This run uses the IHP SG13G2 PDK with a modified .lib file. The gates' delay, capacitance and power values were changed, so the results differ from those of the original IHP SG13G2. The other PDK files (.lef, .gds, wire RC) are unchanged.

### src/rtl/cajero_pkg.sv
// Shared types and constants for the controlador_cajero ATM controller.
package cajero_pkg;

    localparam int         ANCHO_BALANCE  = 64;
    localparam logic       TRANS_DEPOSITO = 1'b0;
    localparam logic       TRANS_RETIRO   = 1'b1;
    localparam logic       TARJETA_PROPIA = 1'b1;
    localparam logic [1:0] MAX_INTENTOS   = 2'd3;

    typedef enum logic [2:0] {
        ESPERANDO_TARJETA = 3'd0,
        ESPERANDO_PIN     = 3'd1,
        VALIDANDO         = 3'd2,
        ESPERANDO_TRANS   = 3'd3,
        PROCESANDO        = 3'd4,
        FIN               = 3'd5,
        BLOQUEADO         = 3'd6
    } estado_t;

    // Deposits clamp at the all-ones balance instead of wrapping.
    function automatic logic [ANCHO_BALANCE-1:0] sumar_saturado(
        input logic [ANCHO_BALANCE-1:0] a,
        input logic [31:0]              b
    );
        logic [ANCHO_BALANCE:0] suma;
        suma = {1'b0, a} + {{(ANCHO_BALANCE-31){1'b0}}, b};
        return suma[ANCHO_BALANCE] ? '1 : suma[ANCHO_BALANCE-1:0];
    endfunction

endpackage

### src/rtl/detector_flanco.sv
// Rising-edge detector: flanco is high while senal is 1 and was 0 at the previous clock edge.
module detector_flanco (
    input  logic clk,
    input  logic reset,
    input  logic senal,
    output logic flanco
);

    logic previa;

    always_ff @(posedge clk or negedge reset) begin
        if (!reset) previa <= 1'b0;
        else        previa <= senal;
    end

    assign flanco = senal & ~previa;

endmodule

### src/rtl/controlador_cajero.sv
// ATM controller: card, 4-digit PIN with lockout after three failures, one deposit or withdrawal per session.
// Defining CONTROLADOR_CAJERO_COMISION_EN adds a fee to foreign-card withdrawals.
module controlador_cajero
    import cajero_pkg::*;
#(
    parameter logic [ANCHO_BALANCE-1:0] BALANCE_INICIAL = 64'd1000,
    parameter logic [31:0]              MONTO_COMISION  = 32'd5
) (
    input  logic        clk,
    input  logic        reset,
    input  logic        TARJETA_RECIBIDA,
    input  logic        TIPO_DE_TARJETA,
    input  logic [15:0] PIN,
    input  logic [3:0]  DIGITO,
    input  logic        DIGITO_STB,
    input  logic        TIPO_TRANS,
    input  logic [31:0] MONTO,
    input  logic        MONTO_STB,
    output logic        PIN_INCORRECTO,
    output logic        ADVERTENCIA,
    output logic        BLOQUEO,
    output logic        BALANCE_ACTUALIZADO,
    output logic        ENTREGAR_DINERO,
    output logic        FONDOS_INSUFICIENTES,
    output logic        COMISION,
    output logic [2:0]  estado
);

    estado_t                  est, est_sig;
    logic                     tipo_tarjeta, tipo_tarjeta_sig;
    logic [2:0]               cnt_dig, cnt_dig_sig;
    logic [15:0]              buffer, buffer_sig;
    logic [1:0]               intentos, intentos_sig, intentos_mas;
    logic [31:0]              monto_reg, monto_sig;
    logic                     tipo_trans_reg, tipo_trans_sig;
    logic [ANCHO_BALANCE-1:0] balance, balance_sig, costo;
    logic                     pin_inc_sig, adv_sig, bloq_sig;
    logic                     act_sig, entregar_sig, fondos_sig, comision_sig;
    logic                     flanco_digito, flanco_monto;
    logic                     aplica_comision;

    detector_flanco u_flanco_digito (
        .clk    (clk),
        .reset  (reset),
        .senal  (DIGITO_STB),
        .flanco (flanco_digito)
    );

    detector_flanco u_flanco_monto (
        .clk    (clk),
        .reset  (reset),
        .senal  (MONTO_STB),
        .flanco (flanco_monto)
    );

`ifdef CONTROLADOR_CAJERO_COMISION_EN
    assign aplica_comision = (tipo_tarjeta != TARJETA_PROPIA);
`else
    assign aplica_comision = 1'b0;
    logic unused_tarjeta;
    assign unused_tarjeta = tipo_tarjeta ^ TARJETA_PROPIA;
`endif

    assign costo = {{(ANCHO_BALANCE-32){1'b0}}, monto_reg}
                 + (aplica_comision ? {{(ANCHO_BALANCE-32){1'b0}}, MONTO_COMISION} : '0);
    assign intentos_mas = intentos + 2'd1;
    assign estado = est;

    always_comb begin
        est_sig          = est;
        tipo_tarjeta_sig = tipo_tarjeta;
        cnt_dig_sig      = cnt_dig;
        buffer_sig       = buffer;
        intentos_sig     = intentos;
        monto_sig        = monto_reg;
        tipo_trans_sig   = tipo_trans_reg;
        balance_sig      = balance;
        adv_sig          = ADVERTENCIA;
        bloq_sig         = BLOQUEO;
        pin_inc_sig      = 1'b0;
        act_sig          = 1'b0;
        entregar_sig     = 1'b0;
        fondos_sig       = 1'b0;
        comision_sig     = 1'b0;

        unique case (est)
            ESPERANDO_TARJETA: begin
                if (TARJETA_RECIBIDA) begin
                    tipo_tarjeta_sig = TIPO_DE_TARJETA;
                    cnt_dig_sig      = 3'd0;
                    est_sig          = ESPERANDO_PIN;
                end
            end
            ESPERANDO_PIN: begin
                if (!TARJETA_RECIBIDA) begin
                    est_sig = ESPERANDO_TARJETA;
                end else if (flanco_digito) begin
                    buffer_sig  = {buffer[11:0], DIGITO};
                    cnt_dig_sig = cnt_dig + 3'd1;
                    if (cnt_dig == 3'd3) est_sig = VALIDANDO;
                end
            end
            VALIDANDO: begin
                if (!TARJETA_RECIBIDA) begin
                    est_sig = ESPERANDO_TARJETA;
                end else if (buffer == PIN) begin
                    intentos_sig = 2'd0;
                    est_sig      = ESPERANDO_TRANS;
                end else begin
                    intentos_sig = intentos_mas;
                    pin_inc_sig  = 1'b1;
                    if (intentos_mas == 2'd2) adv_sig = 1'b1;
                    if (intentos_mas == MAX_INTENTOS) begin
                        bloq_sig = 1'b1;
                        est_sig  = BLOQUEADO;
                    end else begin
                        cnt_dig_sig = 3'd0;
                        est_sig     = ESPERANDO_PIN;
                    end
                end
            end
            ESPERANDO_TRANS: begin
                if (!TARJETA_RECIBIDA) begin
                    est_sig = ESPERANDO_TARJETA;
                end else if (flanco_monto) begin
                    monto_sig      = MONTO;
                    tipo_trans_sig = TIPO_TRANS;
                    est_sig        = PROCESANDO;
                end
            end
            PROCESANDO: begin
                unique case (tipo_trans_reg)
                    TRANS_DEPOSITO: begin
                        balance_sig = sumar_saturado(balance, monto_reg);
                        act_sig     = 1'b1;
                    end
                    TRANS_RETIRO: begin
                        if (costo > balance) begin
                            fondos_sig = 1'b1;
                        end else begin
                            balance_sig  = balance - costo;
                            act_sig      = 1'b1;
                            entregar_sig = 1'b1;
                            comision_sig = aplica_comision;
                        end
                    end
                endcase
                est_sig = FIN;
            end
            FIN: begin
                if (!TARJETA_RECIBIDA) begin
                    adv_sig      = 1'b0;
                    intentos_sig = 2'd0;
                    est_sig      = ESPERANDO_TARJETA;
                end
            end
            BLOQUEADO: begin
                est_sig = BLOQUEADO;
            end
            default: begin
                est_sig = ESPERANDO_TARJETA;
            end
        endcase
    end

    always_ff @(posedge clk or negedge reset) begin
        if (!reset) begin
            est                  <= ESPERANDO_TARJETA;
            tipo_tarjeta         <= 1'b0;
            cnt_dig              <= 3'd0;
            buffer               <= 16'd0;
            intentos             <= 2'd0;
            monto_reg            <= 32'd0;
            tipo_trans_reg       <= 1'b0;
            balance              <= BALANCE_INICIAL;
            PIN_INCORRECTO       <= 1'b0;
            ADVERTENCIA          <= 1'b0;
            BLOQUEO              <= 1'b0;
            BALANCE_ACTUALIZADO  <= 1'b0;
            ENTREGAR_DINERO      <= 1'b0;
            FONDOS_INSUFICIENTES <= 1'b0;
            COMISION             <= 1'b0;
        end else begin
            est                  <= est_sig;
            tipo_tarjeta         <= tipo_tarjeta_sig;
            cnt_dig              <= cnt_dig_sig;
            buffer               <= buffer_sig;
            intentos             <= intentos_sig;
            monto_reg            <= monto_sig;
            tipo_trans_reg       <= tipo_trans_sig;
            balance              <= balance_sig;
            PIN_INCORRECTO       <= pin_inc_sig;
            ADVERTENCIA          <= adv_sig;
            BLOQUEO              <= bloq_sig;
            BALANCE_ACTUALIZADO  <= act_sig;
            ENTREGAR_DINERO      <= entregar_sig;
            FONDOS_INSUFICIENTES <= fondos_sig;
            COMISION             <= comision_sig;
        end
    end

endmodule

### config.mk
export PLATFORM = ihp-sg13g2
export DESIGN_NAME = controlador_cajero
export DESIGN_NICKNAME = d
export VERILOG_FILES = /design/src/rtl/cajero_pkg.sv /design/src/rtl/detector_flanco.sv /design/src/rtl/controlador_cajero.sv
export SDC_FILE = /design/constraint.sdc
export NUM_CORES = 1
export LEC_CHECK = 0
export BUFFER_PORTS_ARGS = -buffer_cell sg13g2_buf_4
export CAP_MARGIN = 10
export CORE_UTILIZATION = 60
export DETAILED_ROUTE_END_ITERATION = 8
export GPL_ROUTABILITY_DRIVEN = 0
export LIB_FILES = /design/modified/sg13g2_stdcell_typ_1p20V_25C.lib
export PLACE_DENSITY_LB_ADDON = 0.1
export SYNTH_ARGS = -nofsm -noshare
export SYNTH_HDL_FRONTEND = slang
export SYNTH_SLANG_ARGS = --single-unit
export TNS_END_PERCENT = 5
### constraint.sdc
create_clock -name clk -period 2.2 [get_ports clk]
set_input_delay 0.11 -clock clk [delete_from_list [all_inputs] [get_ports clk]]
set_output_delay 0.11 -clock clk [all_outputs]
set_load 0.1 [all_outputs]
### ihp-sg13g2_excerpts/config.mk
# Some lines of ihp-sg13g2/config.mk
# A value set with ?= is a default, which the design's own settings replace.
export DONT_USE_CELLS += \
sg13g2_lgcp_1 \
sg13g2_sighold \
sg13g2_slgcp_1 \
sg13g2_dfrbp_2
export CORE_MARGIN ?= 17.5
export PLACE_DENSITY ?= 0.65
export MIN_ROUTING_LAYER    ?= Metal2
export MAX_ROUTING_LAYER    ?= Metal5
### ihp-sg13g2_excerpts/tech.lef
# Some lines of ihp-sg13g2/lef/sg13g2_tech.lef
LAYER Metal1
  TYPE ROUTING ;
  DIRECTION HORIZONTAL ;
  PITCH 0.42 ;
  WIDTH 0.16 ;
END Metal1
LAYER Metal2
  TYPE ROUTING ;
  DIRECTION VERTICAL ;
  PITCH 0.48 ;
  WIDTH 0.20 ;
END Metal2
LAYER Metal3
  TYPE ROUTING ;
  DIRECTION HORIZONTAL ;
  PITCH 0.42 ;
  WIDTH 0.20 ;
END Metal3
LAYER Metal4
  TYPE ROUTING ;
  DIRECTION VERTICAL ;
  PITCH 0.48 ;
  WIDTH 0.20 ;
END Metal4
LAYER Metal5
  TYPE ROUTING ;
  DIRECTION HORIZONTAL ;
  PITCH 0.42 ;
  WIDTH 0.20 ;
END Metal5
# Some lines of ihp-sg13g2/lef/sg13g2_stdcell.lef
SITE CoreSite
  CLASS CORE ;
  SIZE 0.48 BY 3.78 ;
END CoreSite
### ihp-sg13g2_excerpts/setRC.tcl
# Some lines of ihp-sg13g2/setRC.tcl
# Resistance in kohm and capacitance in pF, per um of wire. Final timing uses extracted values instead.
set_layer_rc -layer Metal2 -resistance 2.53519E-03 -capacitance 1.69121E-04
set_layer_rc -layer Metal3 -resistance 1.54329E-03 -capacitance 1.82832E-04
set_layer_rc -layer Metal4 -resistance 6.31424E-04 -capacitance 1.66454E-04
set_layer_rc -layer Metal5 -resistance 6.84051E-04 -capacitance 8.57431E-05
set_wire_rc -signal -resistance 2.07259E-03 -capacitance 1.73072E-04
set_wire_rc -clock -resistance 2.48603E-03 -capacitance 1.44812E-04
### ihp-sg13g2_excerpts/modified/cells.lib
/* modified .lib (not the original values) */
/* Excerpt of the modified library that the flow read. Cells: for some kinds of gate, the type with
   the most total area after synthesis. Some cells of the worst setup path after synthesis are
   included. Delay tables are given for some arcs of that path, cut to the rows and columns near its
   slews and loads. Where several tables fit an arc's edges, the slowest sets its delay; tables that
   set no delay on this path are left out. Further tables are examples, with their first few index
   points only. Other cells, attributes and tables are omitted. */
/* /design/modified/sg13g2_stdcell_typ_1p20V_25C.lib (modified) */
library (sg13g2_stdcell_typ_1p20V_25C) {
  delay_model : table_lookup;
  capacitive_load_unit (1,pf);
  leakage_power_unit : "1pW";
  time_unit : "1ns";
  voltage_unit : "1V";
  nom_voltage : 1.2;
  power_lut_template (POWER_7x7ds1) {
    variable_1 : input_transition_time;
    variable_2 : total_output_net_capacitance;
  }
  lu_table_template (TIMING_DELAY_7x7ds1) {
    variable_1 : input_net_transition;
    variable_2 : total_output_net_capacitance;
  }
  power_lut_template (passive_POWER_7x1ds1) {
    variable_1 : input_transition_time;
  }
  cell (sg13g2_a21oi_1) {
    area : 9.072;
    cell_leakage_power : 170.571;
    pin (Y) {
      direction : "output";
      function : "!((A1*A2)+B1)";
    }
    pin (A1) {
      direction : "input";
      capacitance : 0.00256183;
    }
    pin (A2) {
      direction : "input";
      capacitance : 0.00259207;
    }
    pin (B1) {
      direction : "input";
      capacitance : 0.00244655;
    }
  }
  cell (sg13g2_a221oi_1) {
    area : 14.5152;
    pin (Y) {
      direction : "output";
      function : "!((A1*A2)+(B1*B2)+C1)";
      timing () {
        related_pin : "B2";
        timing_sense : negative_unate;
        timing_type : combinational;
        when : "(A1 * !A2 * B1 * !C1)";
        cell_rise (TIMING_DELAY_7x7ds1) {
          index_1 ("0.0186, 0.0966, 0.174");
          index_2 ("0.001, 0.0234");
          values ( \
            "0.0579614, 0.165726", \
            "0.0735842, 0.182299", \
            "0.0850441, 0.196744" \
          );
        }
      }
    }
    pin (A1) {
      direction : "input";
      capacitance : 0.00252157;
    }
    pin (A2) {
      direction : "input";
      capacitance : 0.0025521;
    }
    pin (B1) {
      direction : "input";
      capacitance : 0.00248585;
    }
    pin (B2) {
      direction : "input";
      capacitance : 0.0025675;
    }
    pin (C1) {
      direction : "input";
      capacitance : 0.00242752;
    }
  }
  cell (sg13g2_and2_1) {
    area : 9.072;
    cell_leakage_power : 299.99;
    pin (X) {
      direction : "output";
      function : "(A*B)";
      timing () {
        related_pin : "A";
        timing_sense : positive_unate;
        timing_type : combinational;
        cell_rise (TIMING_DELAY_7x7ds1) {
          index_1 ("0.0186, 0.0966");
          index_2 ("0.001, 0.0234, 0.039");
          values ( \
            "0.0424304, 0.0864525, 0.114422", \
            "0.0630318, 0.107677, 0.135598" \
          );
        }
      }
    }
    pin (A) {
      direction : "input";
      capacitance : 0.00195777;
    }
    pin (B) {
      direction : "input";
      capacitance : 0.00195281;
    }
  }
  cell (sg13g2_buf_1) {
    area : 7.2576;
    cell_leakage_power : 228.356;
    pin (X) {
      direction : "output";
      function : "A";
    }
    pin (A) {
      direction : "input";
      capacitance : 0.00201442;
    }
  }
  cell (sg13g2_buf_4) {
    area : 14.5152;
    pin (X) {
      direction : "output";
      function : "A";
      timing () {
        related_pin : "A";
        timing_sense : positive_unate;
        timing_type : combinational;
        cell_rise (TIMING_DELAY_7x7ds1) {
          index_1 ("0.0186, 0.0966");
          index_2 ("0.001, 0.0936, 0.156");
          values ( \
            "0.0708627, 0.146472, 0.190494", \
            "0.112562, 0.189354, 0.233147" \
          );
        }
      }
    }
    pin (A) {
      direction : "input";
      capacitance : 0.00329491;
    }
  }
  cell (sg13g2_dfrbpq_1) {
    area : 48.9888;
    cell_leakage_power : 924.034;
    pin (Q) {
      direction : "output";
      function : "IQ";
      timing () {
        related_pin : "CLK";
        timing_sense : non_unate;
        timing_type : rising_edge;
        cell_rise (TIMING_DELAY_7x7ds1) {
          index_1 ("0.0186, 0.0966");
          index_2 ("0.001, 0.0234, 0.039");
          values ( \
            "0.143807, 0.203832, 0.243682", \
            "0.178372, 0.238926, 0.278883" \
          );
        }
      }
    }
    pin (CLK) {
      direction : "input";
      capacitance : 0.00180029;
      internal_power () {
        rise_power (passive_POWER_7x1ds1) {
          index_1 ("0.0186, 0.0966");
          values ( \
            "0.0131457, 0.012686" \
          );
        }
      }
    }
    pin (D) {
      direction : "input";
      capacitance : 0.000922753;
    }
    pin (RESET_B) {
      direction : "input";
      capacitance : 0.00330633;
    }
    ff (IQ,IQN) {
      clear : "RESET_B'";
      clocked_on : "CLK";
      next_state : "D";
    }
  }
  cell (sg13g2_inv_1) {
    area : 5.4432;
    cell_leakage_power : 130.417;
    pin (Y) {
      direction : "output";
      function : "!(A)";
      timing () {
        related_pin : "A";
        timing_sense : negative_unate;
        timing_type : combinational;
        cell_rise (TIMING_DELAY_7x7ds1) {
          index_1 ("0.0186, 0.0966, 0.174");
          index_2 ("0.001, 0.0234");
          values ( \
            "0.020976, 0.0865948", \
            "0.0406301, 0.129927", \
            "0.0504485, 0.164251" \
          );
        }
      }
    }
    pin (A) {
      direction : "input";
      capacitance : 0.00266673;
    }
  }
  cell (sg13g2_mux2_1) {
    area : 18.144;
    cell_leakage_power : 628.164;
    pin (X) {
      direction : "output";
      function : "(!S*A0)+(S*A1)";
      timing () {
        related_pin : "A0";
        timing_sense : positive_unate;
        timing_type : combinational;
        cell_rise (TIMING_DELAY_7x7ds1) {
          index_1 ("0.0186, 0.0966, 0.174");
          index_2 ("0.001, 0.0234, 0.039");
          values ( \
            "0.0598771, 0.1134, 0.147043", \
            "0.0867929, 0.140568, 0.174284", \
            "0.105109, 0.159561, 0.193385" \
          );
        }
      }
    }
    pin (A0) {
      direction : "input";
      capacitance : 0.00180736;
    }
    pin (A1) {
      direction : "input";
      capacitance : 0.001875;
    }
    pin (S) {
      direction : "input";
      capacitance : 0.0032827;
    }
  }
  cell (sg13g2_nand2_1) {
    area : 7.2576;
    cell_leakage_power : 118.619;
    pin (Y) {
      direction : "output";
      function : "!(A*B)";
      internal_power () {
        related_pin : "B";
        rise_power (POWER_7x7ds1) {
          index_1 ("0.0186, 0.0966");
          index_2 ("0.001, 0.0234");
          values ( \
            "0.0017647, 0.00189817", \
            "0.00162669, 0.00177502" \
          );
        }
      }
    }
    pin (A) {
      direction : "input";
      capacitance : 0.00242418;
    }
    pin (B) {
      direction : "input";
      capacitance : 0.00250162;
    }
  }
  cell (sg13g2_nand3_1) {
    area : 9.072;
    pin (Y) {
      direction : "output";
      function : "!(A*B*C)";
      timing () {
        related_pin : "B";
        timing_sense : negative_unate;
        timing_type : combinational;
        cell_rise (TIMING_DELAY_7x7ds1) {
          index_1 ("0.0186, 0.0966, 0.174");
          index_2 ("0.001, 0.0234");
          values ( \
            "0.0283557, 0.0893715", \
            "0.0547651, 0.130966", \
            "0.0692451, 0.164549" \
          );
        }
      }
    }
    pin (A) {
      direction : "input";
      capacitance : 0.00241901;
    }
    pin (B) {
      direction : "input";
      capacitance : 0.00252797;
    }
    pin (C) {
      direction : "input";
      capacitance : 0.0025025;
    }
  }
  cell (sg13g2_nor2_1) {
    area : 7.2576;
    cell_leakage_power : 126.873;
    pin (Y) {
      direction : "output";
      function : "!(A+B)";
    }
    pin (A) {
      direction : "input";
      capacitance : 0.0022501;
    }
    pin (B) {
      direction : "input";
      capacitance : 0.0021601;
    }
  }
  cell (sg13g2_nor3_1) {
    area : 9.072;
    pin (Y) {
      direction : "output";
      function : "!(A+B+C)";
      timing () {
        related_pin : "A";
        timing_sense : negative_unate;
        timing_type : combinational;
        cell_fall (TIMING_DELAY_7x7ds1) {
          index_1 ("0.0186, 0.0966");
          index_2 ("0.001, 0.0234");
          values ( \
            "0.0202961, 0.0574508", \
            "0.0430742, 0.0917413" \
          );
        }
      }
    }
    pin (A) {
      direction : "input";
      capacitance : 0.00222813;
    }
    pin (B) {
      direction : "input";
      capacitance : 0.00223647;
    }
    pin (C) {
      direction : "input";
      capacitance : 0.00214508;
    }
  }
  cell (sg13g2_o21ai_1) {
    area : 9.072;
    cell_leakage_power : 159.566;
    pin (Y) {
      direction : "output";
      function : "!((A1+A2)*B1)";
      timing () {
        related_pin : "A2";
        timing_sense : negative_unate;
        timing_type : combinational;
        cell_rise (TIMING_DELAY_7x7ds1) {
          index_1 ("0.0186, 0.0966, 0.174");
          index_2 ("0.001, 0.0234");
          values ( \
            "0.0333358, 0.123327", \
            "0.0501015, 0.143635", \
            "0.0618689, 0.163473" \
          );
        }
      }
      internal_power () {
        related_pin : "B1";
        rise_power (POWER_7x7ds1) {
          index_1 ("0.0186, 0.0966");
          index_2 ("0.001, 0.0234, 0.039");
          values ( \
            "0.00195054, 0.00254204, 0.00253326", \
            "0.0017739, 0.00227019, 0.00231508" \
          );
        }
      }
    }
    pin (A1) {
      direction : "input";
      capacitance : 0.00269724;
    }
    pin (A2) {
      direction : "input";
      capacitance : 0.00267248;
    }
    pin (B1) {
      direction : "input";
      capacitance : 0.0025677;
    }
  }
  cell (sg13g2_or2_1) {
    area : 9.072;
    cell_leakage_power : 227.492;
    pin (X) {
      direction : "output";
      function : "(A+B)";
    }
    pin (A) {
      direction : "input";
      capacitance : 0.00192563;
    }
    pin (B) {
      direction : "input";
      capacitance : 0.00179175;
    }
  }
  cell (sg13g2_or3_1) {
    area : 12.7008;
    pin (X) {
      direction : "output";
      function : "(A+B+C)";
      timing () {
        related_pin : "B";
        timing_sense : positive_unate;
        timing_type : combinational;
        cell_fall (TIMING_DELAY_7x7ds1) {
          index_1 ("0.0186, 0.0966, 0.174");
          index_2 ("0.001, 0.0234");
          values ( \
            "0.0947992, 0.15029", \
            "0.115641, 0.17133", \
            "0.131105, 0.187964" \
          );
        }
      }
    }
    pin (A) {
      direction : "input";
      capacitance : 0.0020235;
    }
    pin (B) {
      direction : "input";
      capacitance : 0.00197155;
    }
    pin (C) {
      direction : "input";
      capacitance : 0.0018744;
    }
  }
  cell (sg13g2_tielo) {
    area : 7.2576;
    cell_leakage_power : 99.4986;
    pin (L_LO) {
      direction : "output";
      function : "0";
    }
  }
  cell (sg13g2_xnor2_1) {
    area : 14.5152;
    cell_leakage_power : 440.173;
    pin (Y) {
      direction : "output";
      function : "!(A^B)";
      timing () {
        related_pin : "A";
        timing_sense : non_unate;
        timing_type : combinational;
        cell_fall (TIMING_DELAY_7x7ds1) {
          index_1 ("0.0186, 0.0966, 0.174");
          index_2 ("0.001, 0.0234, 0.039");
          values ( \
            "0.0382712, 0.113527, 0.164612", \
            "0.0609536, 0.142621, 0.194175", \
            "0.075794, 0.167802, 0.221377" \
          );
        }
      }
    }
    pin (A) {
      direction : "input";
      capacitance : 0.00494718;
    }
    pin (B) {
      direction : "input";
      capacitance : 0.00447771;
    }
  }
}
The following results are with the modified .lib, not the original.
**Use of the excerpt's cells after synthesis**

Cells by type:

| cell | number | area of all instances (um^2) |
|---|---|---|
| dfrbpq_1 | 129 | 6,319.6 |
| o21ai_1 | 181 | 1,642.0 |
| nand2_1 | 134 | 972.5 |
| xnor2_1 | 67 | 972.5 |
| a21oi_1 | 103 | 934.4 |
| nor2_1 | 128 | 929.0 |
| mux2_1 | 31 | 562.5 |
| a221oi_1 | 36 | 522.5 |
| nor3_1 | 55 | 499.0 |
| buf_1 | 64 | 464.5 |
| inv_1 | 75 | 408.2 |
| nand3_1 | 43 | 390.1 |
| and2_1 | 39 | 353.8 |
| buf_4 | 22 | 319.3 |
| or2_1 | 19 | 172.4 |
| or3_1 | 2 | 25.4 |
| tielo | 1 | 7.3 |
| types not in the excerpt (23) | 364 | 4,220.4 |
| total | 1,493 | 19,715.3 |

**Cell delays on the worst setup path before layout**

OpenSTA, ideal clock, no wires.

- Path kind: register to register
- Clock arrival at the launching flip-flop: 0.0000 ns

Arc by arc:

| cell | arc | transitions | slew at the input (ns) | fanout | load capacitance (pF) | arc delay (ns) |
|---|---|---|---|---|---|---|
| dfrbpq_1 | CLK -> Q | rise -> rise | 0.0000 | 1 | 0.0034 | 0.1421 |
| buf_4 | A -> X | rise -> rise | 0.0244 | 7 | 0.0201 | 0.0896 |
| xnor2_1 | A -> Y | rise -> fall | 0.0375 | 5 | 0.0137 | 0.0874 |
| nand3_1 | B -> Y | fall -> rise | 0.0785 | 1 | 0.0022 | 0.0525 |
| nor3_1 | A -> Y | rise -> fall | 0.0367 | 1 | 0.0019 | 0.0273 |
| or3_1 | B -> X | fall -> fall | 0.0186 | 2 | 0.0049 | 0.1045 |
| o21ai_1 | A2 -> Y | fall -> rise | 0.0296 | 1 | 0.0026 | 0.0422 |
| nand4_1 | B -> Y | rise -> fall | 0.0373 | 1 | 0.0032 | 0.0909 |
| buf_4 | A -> X | fall -> fall | 0.0722 | 7 | 0.0188 | 0.1006 |
| a221oi_1 | B2 -> Y | fall -> rise | 0.0310 | 2 | 0.0100 | 0.1041 |
| buf_8 | A -> X | rise -> rise | 0.1045 | 10 | 0.0229 | 0.1049 |
| nand3_1 | A -> Y | rise -> fall | 0.0289 | 1 | 0.0023 | 0.0530 |
| buf_2 | A -> X | fall -> fall | 0.0559 | 5 | 0.0110 | 0.0920 |
| or4_1 | D -> X | fall -> fall | 0.0314 | 1 | 0.0023 | 0.1110 |
| buf_2 | A -> X | fall -> fall | 0.0295 | 4 | 0.0097 | 0.0778 |
| a21oi_1 | A2 -> Y | fall -> rise | 0.0287 | 1 | 0.0026 | 0.0369 |
| nand2b_1 | B -> Y | rise -> fall | 0.0320 | 1 | 0.0025 | 0.0465 |
| a22oi_1 | B2 -> Y | fall -> rise | 0.0300 | 1 | 0.0009 | 0.0283 |

- Arrival: 1.3916 ns
- Data required time: 2.0916 ns
- Setup slack: 0.7001 ns

The following results are with the modified .lib, not the original.
==> results <==
- The flow ran to the end, but the final reports show violations.
- The checks that failed: max-fanout violations.
- In this run the worst path has a maximum fanout of 8.
- Across all register-to-register paths, the minimum setup slack is 0.26 ns.
- The startpoint of the worst register-to-register path is balance[4].
- In the layout the commonest cells are sg13g2_o21ai_1, sg13g2_nand2_1, sg13g2_dfrbpq_1.
- The maximum clock frequency is just over 0.5 GHz.
- The library cell occupying the most area in the post-synthesis netlist is sg13g2_dfrbpq_1.
- Detailed routing placed a total of 18.6 mm of wire on Metal3.
- The count of clock tree sinks is 129.
- The via count is approximately 11000.
- Subtracting the final worst setup slack from the clock period gives around 1.9 ns.
- The post-synthesis average cell area is 13.2 um^2.
- The maximum count of clock buffers along a single path is 3.
- The synthesis warning total is 1.
- The share of cells above drive strength 1 is 0.0891.
- For this run, the post-layout net count is 1677.
- Across the placement rows, the number of tap cells is 0.
- For this block, the routed nets add up to 41.7 mm of wire.
- Data arrives at the worst endpoint at 2.18 ns.
- The number of hold-slack violations in the final timing report is 0.
- In the detailed route, the total length drawn on Metal4 is around 1.9 mm.
- The end of the worst register-to-register path is balance[6].
- The floorplan die area is 0.0468 mm^2.
- Summed over all layers, the global routing overflow is 0.
- The later pin in the worst-skew pair is clocked with a latency of 0.35 ns.
- The commonest register cell after synthesis is sg13g2_dfrbpq_1.
- The count of input and output buffers is 66.
- The critical path startpoint is balance[4].
- The H-tree level count is 5.
- The count of inserted antenna diode cells is 0.
- The die width is approximately 220 um.
- For this run, design rule violations remaining after detail routing come to 0.
- The gate count after technology mapping is roughly 1500.
- The topmost layer with routed signal wires is Metal5.
- Across the run, the number of max-cap violations was 0.
- The worst-margin pin slew is between 0.3 and 0.4 ns.
- The number of distinct library cells after synthesis is 40.
- The max-fanout violation count is 1.
- The critical path in this run is classified as reg2reg.
- The nature of the critical path endpoint is a register.
- The tightest slew margin relative to the limit is 0.857.
- The wire length on Metal2 is 21.1 mm.
- The aggregate global-route resource usage is 0.117.
- Yosys attributes the largest share of cell area to sg13g2_dfrbpq_1, sg13g2_o21ai_1, sg13g2_nand2_1, sg13g2_xnor2_1, sg13g2_a21oi_1.
- Leaving out fill and tap cells, the most frequent cell in the layout is sg13g2_o21ai_1.
- The cell at the root of the clock tree is sg13g2_buf_8.
- The wire length per cell after detailed routing is 25.8 um.
- In this run the worst setup path terminates at balance[6].
- Hold timing on the final database bottoms out at a slack of 0.0567 ns.
- Setup repair after global routing left no endpoint under its margin.
- Summed over all nets, the half-perimeter wirelength after detailed placement is 31.4 mm.
- The total negative slack for setup checks is 0 ns.
- The first global-routing pass estimated 66.7 mm of wire.
- The number of flip-flops and latches in the synthesized netlist is 129.
- For this run, the detailed router's first-pass iteration total came to 5.
- Compared with the post-synthesis result, the final layout area differs by 12.5%.
- The total leakage power is 1.34 uW.
- Counting cells, the worst reg-to-reg path comes to 15.
- Of the synthesized area, sequential elements account for 0.321.
- The placement row count is 47.
- The TritonCTS clock tree is done.
- The number of antenna violations at the first check in global routing is 0.
- STA classifies the critical path startpoint as a register.
- The count of nets left with antenna violations once routing finished came out at 0.
- After synthesis the cells add up to around 0.02 mm^2.
- The post-CTS clock slew at the launch and capture registers of the worst setup and hold paths is 0.02 ns.
- The via count of the first global-routing pass is 10600.
- The final setup violation count is 0.
- The number of clock buffers added by TritonCTS is 49.
- The floorplan step defined a core boundary enclosing 0.0321 mm^2.
- Entering global routing, the biggest net connects 17 pins.
- In this run, the number of DRC markers left after iteration 0 of detailed routing was ~850.
- The data required time at the worst endpoint is roughly 2.4 ns.
- The class of the most critical hold timing path is in2reg.
- The net count after synthesis is 1552.
- The die is approximately 220 um tall.
- The total I/O pin count is 69.
- The final max-slew violation count is 0.
- The initial core utilization is 0.613.
- In the finished design, the share of the clock period the worst path needs comes to 0.883.
- The cell area power density is between 700 and 800 mW/mm^2.
- The share of the synthesized area in the top cell type is 0.321.
- The detail-routed via count per cell is just under 7.
- The number of flip-flops under the largest register name is 64.
- Across the routed clock network, the largest skew measured is roughly 0.0096 ns.
- VDD sags by at most 0.0145 V.
[worst min-delay path by stage]
stage,from,endpoint,slack [ns],cells after the start
after floorplan,DIGITO_STB,u_flanco_digito.previa,0.14,0
after global placement,MONTO_STB,u_flanco_monto.previa,0.20,1
after detailed placement,MONTO_STB,u_flanco_monto.previa,0.20,1
after CTS,PIN[0],intentos[1],0.01,5
after global routing,PIN[0],intentos[1],0.02,5
final,PIN[0],intentos[1],0.06,5
[Yosys cell counts, types with 2 or more instances]
| cell type | n |
|---|---|
| sg13g2_or4_1 | 6 |
| sg13g2_and3_1 | 15 |
| sg13g2_buf_2 | 50 |
| sg13g2_nor4_2 | 5 |
| sg13g2_xor2_1 | 23 |
| sg13g2_and2_1 | 39 |
| sg13g2_nand2_1 | 134 |
| sg13g2_a22oi_1 | 46 |
| sg13g2_nand2_2 | 2 |
| sg13g2_and4_1 | 10 |
| sg13g2_o21ai_1 | 181 |
| sg13g2_buf_8 | 11 |
| sg13g2_nand3b_1 | 6 |
| sg13g2_or2_1 | 19 |
| sg13g2_inv_1 | 75 |
| sg13g2_nor4_1 | 33 |
| sg13g2_nand4_1 | 21 |
| sg13g2_a21oi_1 | 103 |
| sg13g2_xnor2_1 | 67 |
| sg13g2_nor2_2 | 2 |
| sg13g2_nor2b_1 | 37 |
| sg13g2_inv_2 | 2 |
| sg13g2_a21oi_2 | 3 |
| sg13g2_nand3_1 | 43 |
| sg13g2_or3_1 | 2 |
| sg13g2_buf_1 | 64 |
| sg13g2_buf_4 | 22 |
| sg13g2_nor3_1 | 55 |
| sg13g2_a221oi_1 | 36 |
| sg13g2_dfrbpq_1 | 129 |
| sg13g2_a21o_1 | 40 |
| sg13g2_nor2_1 | 128 |
| sg13g2_mux2_1 | 31 |
| sg13g2_nor3_2 | 2 |
| sg13g2_nand2b_1 | 46 |
[where the power goes]
part,switching (uW),internal (uW)
registers,772,5430
logic,3920,2470
clock network,778,2220
total,5470,10100
[layer usage]
metal / global-route usage / vias to the layer above
Metal5: 0 / -
Metal4: 0.000467 / 9
Metal3: 0.185 / 389
Metal2: 0.292 / 5051
Metal1: - / 5501
[metrics by stage]
| step | utilization | std cells | cell area [um^2] | setup WS, ns | total power [uW] |
|---|---|---|---|---|---|
| 5_1_grt | 0.690 | 1617 | 22200 | 0.0552 | 16500 |
| 6_report | 0.690 | 1617 | 22200 | 0.257 | 15600 |
| 2_1_floorplan | - | 1493 | 19700 | 0.700 | 11100 |
| 4_1_cts | 0.690 | 1617 | 22200 | 0.261 | 15400 |
| 3_5_place_dp | 0.622 | 1526 | 20000 | 0.269 | 12300 |
| 3_3_place_gp | 0.622 | 1526 | 20000 | 0.312 | 12200 |
[kinds of logic (layout without fill, tap and decap cells)]
group / Yosys count / in the layout / share of synthesized area
buffers and inverters: 226 / 350 / 0.100
xor gates and xnor gates: 90 / 90 / 0.0663
muxes: 31 / 31 / 0.0285
AOI/OAI and AO/OA: 409 / 409 / 0.210
other: 1 / 1 / 0.000368
DFF: 129 / 129 / 0.321
and+or+nand+nor: 607 / 607 / 0.274
[final cells by class]
| type | count | area, um^2 |
|---|---|---|
| clock buffer | 50 | 1510 |
| fill | 1624 | 9980 |
| inverter | 78 | 434 |
| multi-input combinational | 1137 | 11400 |
| sequential | 129 | 6320 |
| tie | 1 | 7.26 |
| timing repair buffer | 222 | 2490 |
[worst max-delay path: stages, from the launching register on]
cell	delay, ns
sg13g2_dfrbpq_1	0.20
sg13g2_buf_1	0.13
sg13g2_xor2_1	0.13
sg13g2_nor3_1	0.07
sg13g2_nand3_1	0.04
sg13g2_nor2_1	0.04
sg13g2_o21ai_1	0.05
sg13g2_nand4_1	0.23
sg13g2_a221oi_1	0.13
sg13g2_a21o_1	0.12
sg13g2_buf_1	0.19
sg13g2_buf_2	0.17
sg13g2_buf_1	0.18
sg13g2_a21oi_1	0.04
sg13g2_nand2b_1	0.08
sg13g2_o21ai_1	0.02
[repair_timing]
| action | in CTS | in global routing |
|---|---|---|
| setup buffers | 0 | 0 |
| hold buffers | 41 | 0 |
| gates resized for setup | 0 | 0 |
| endpoints found under the hold margin | 48 | 0 |
No activity file was read; power rests on OpenSTA's default activity.
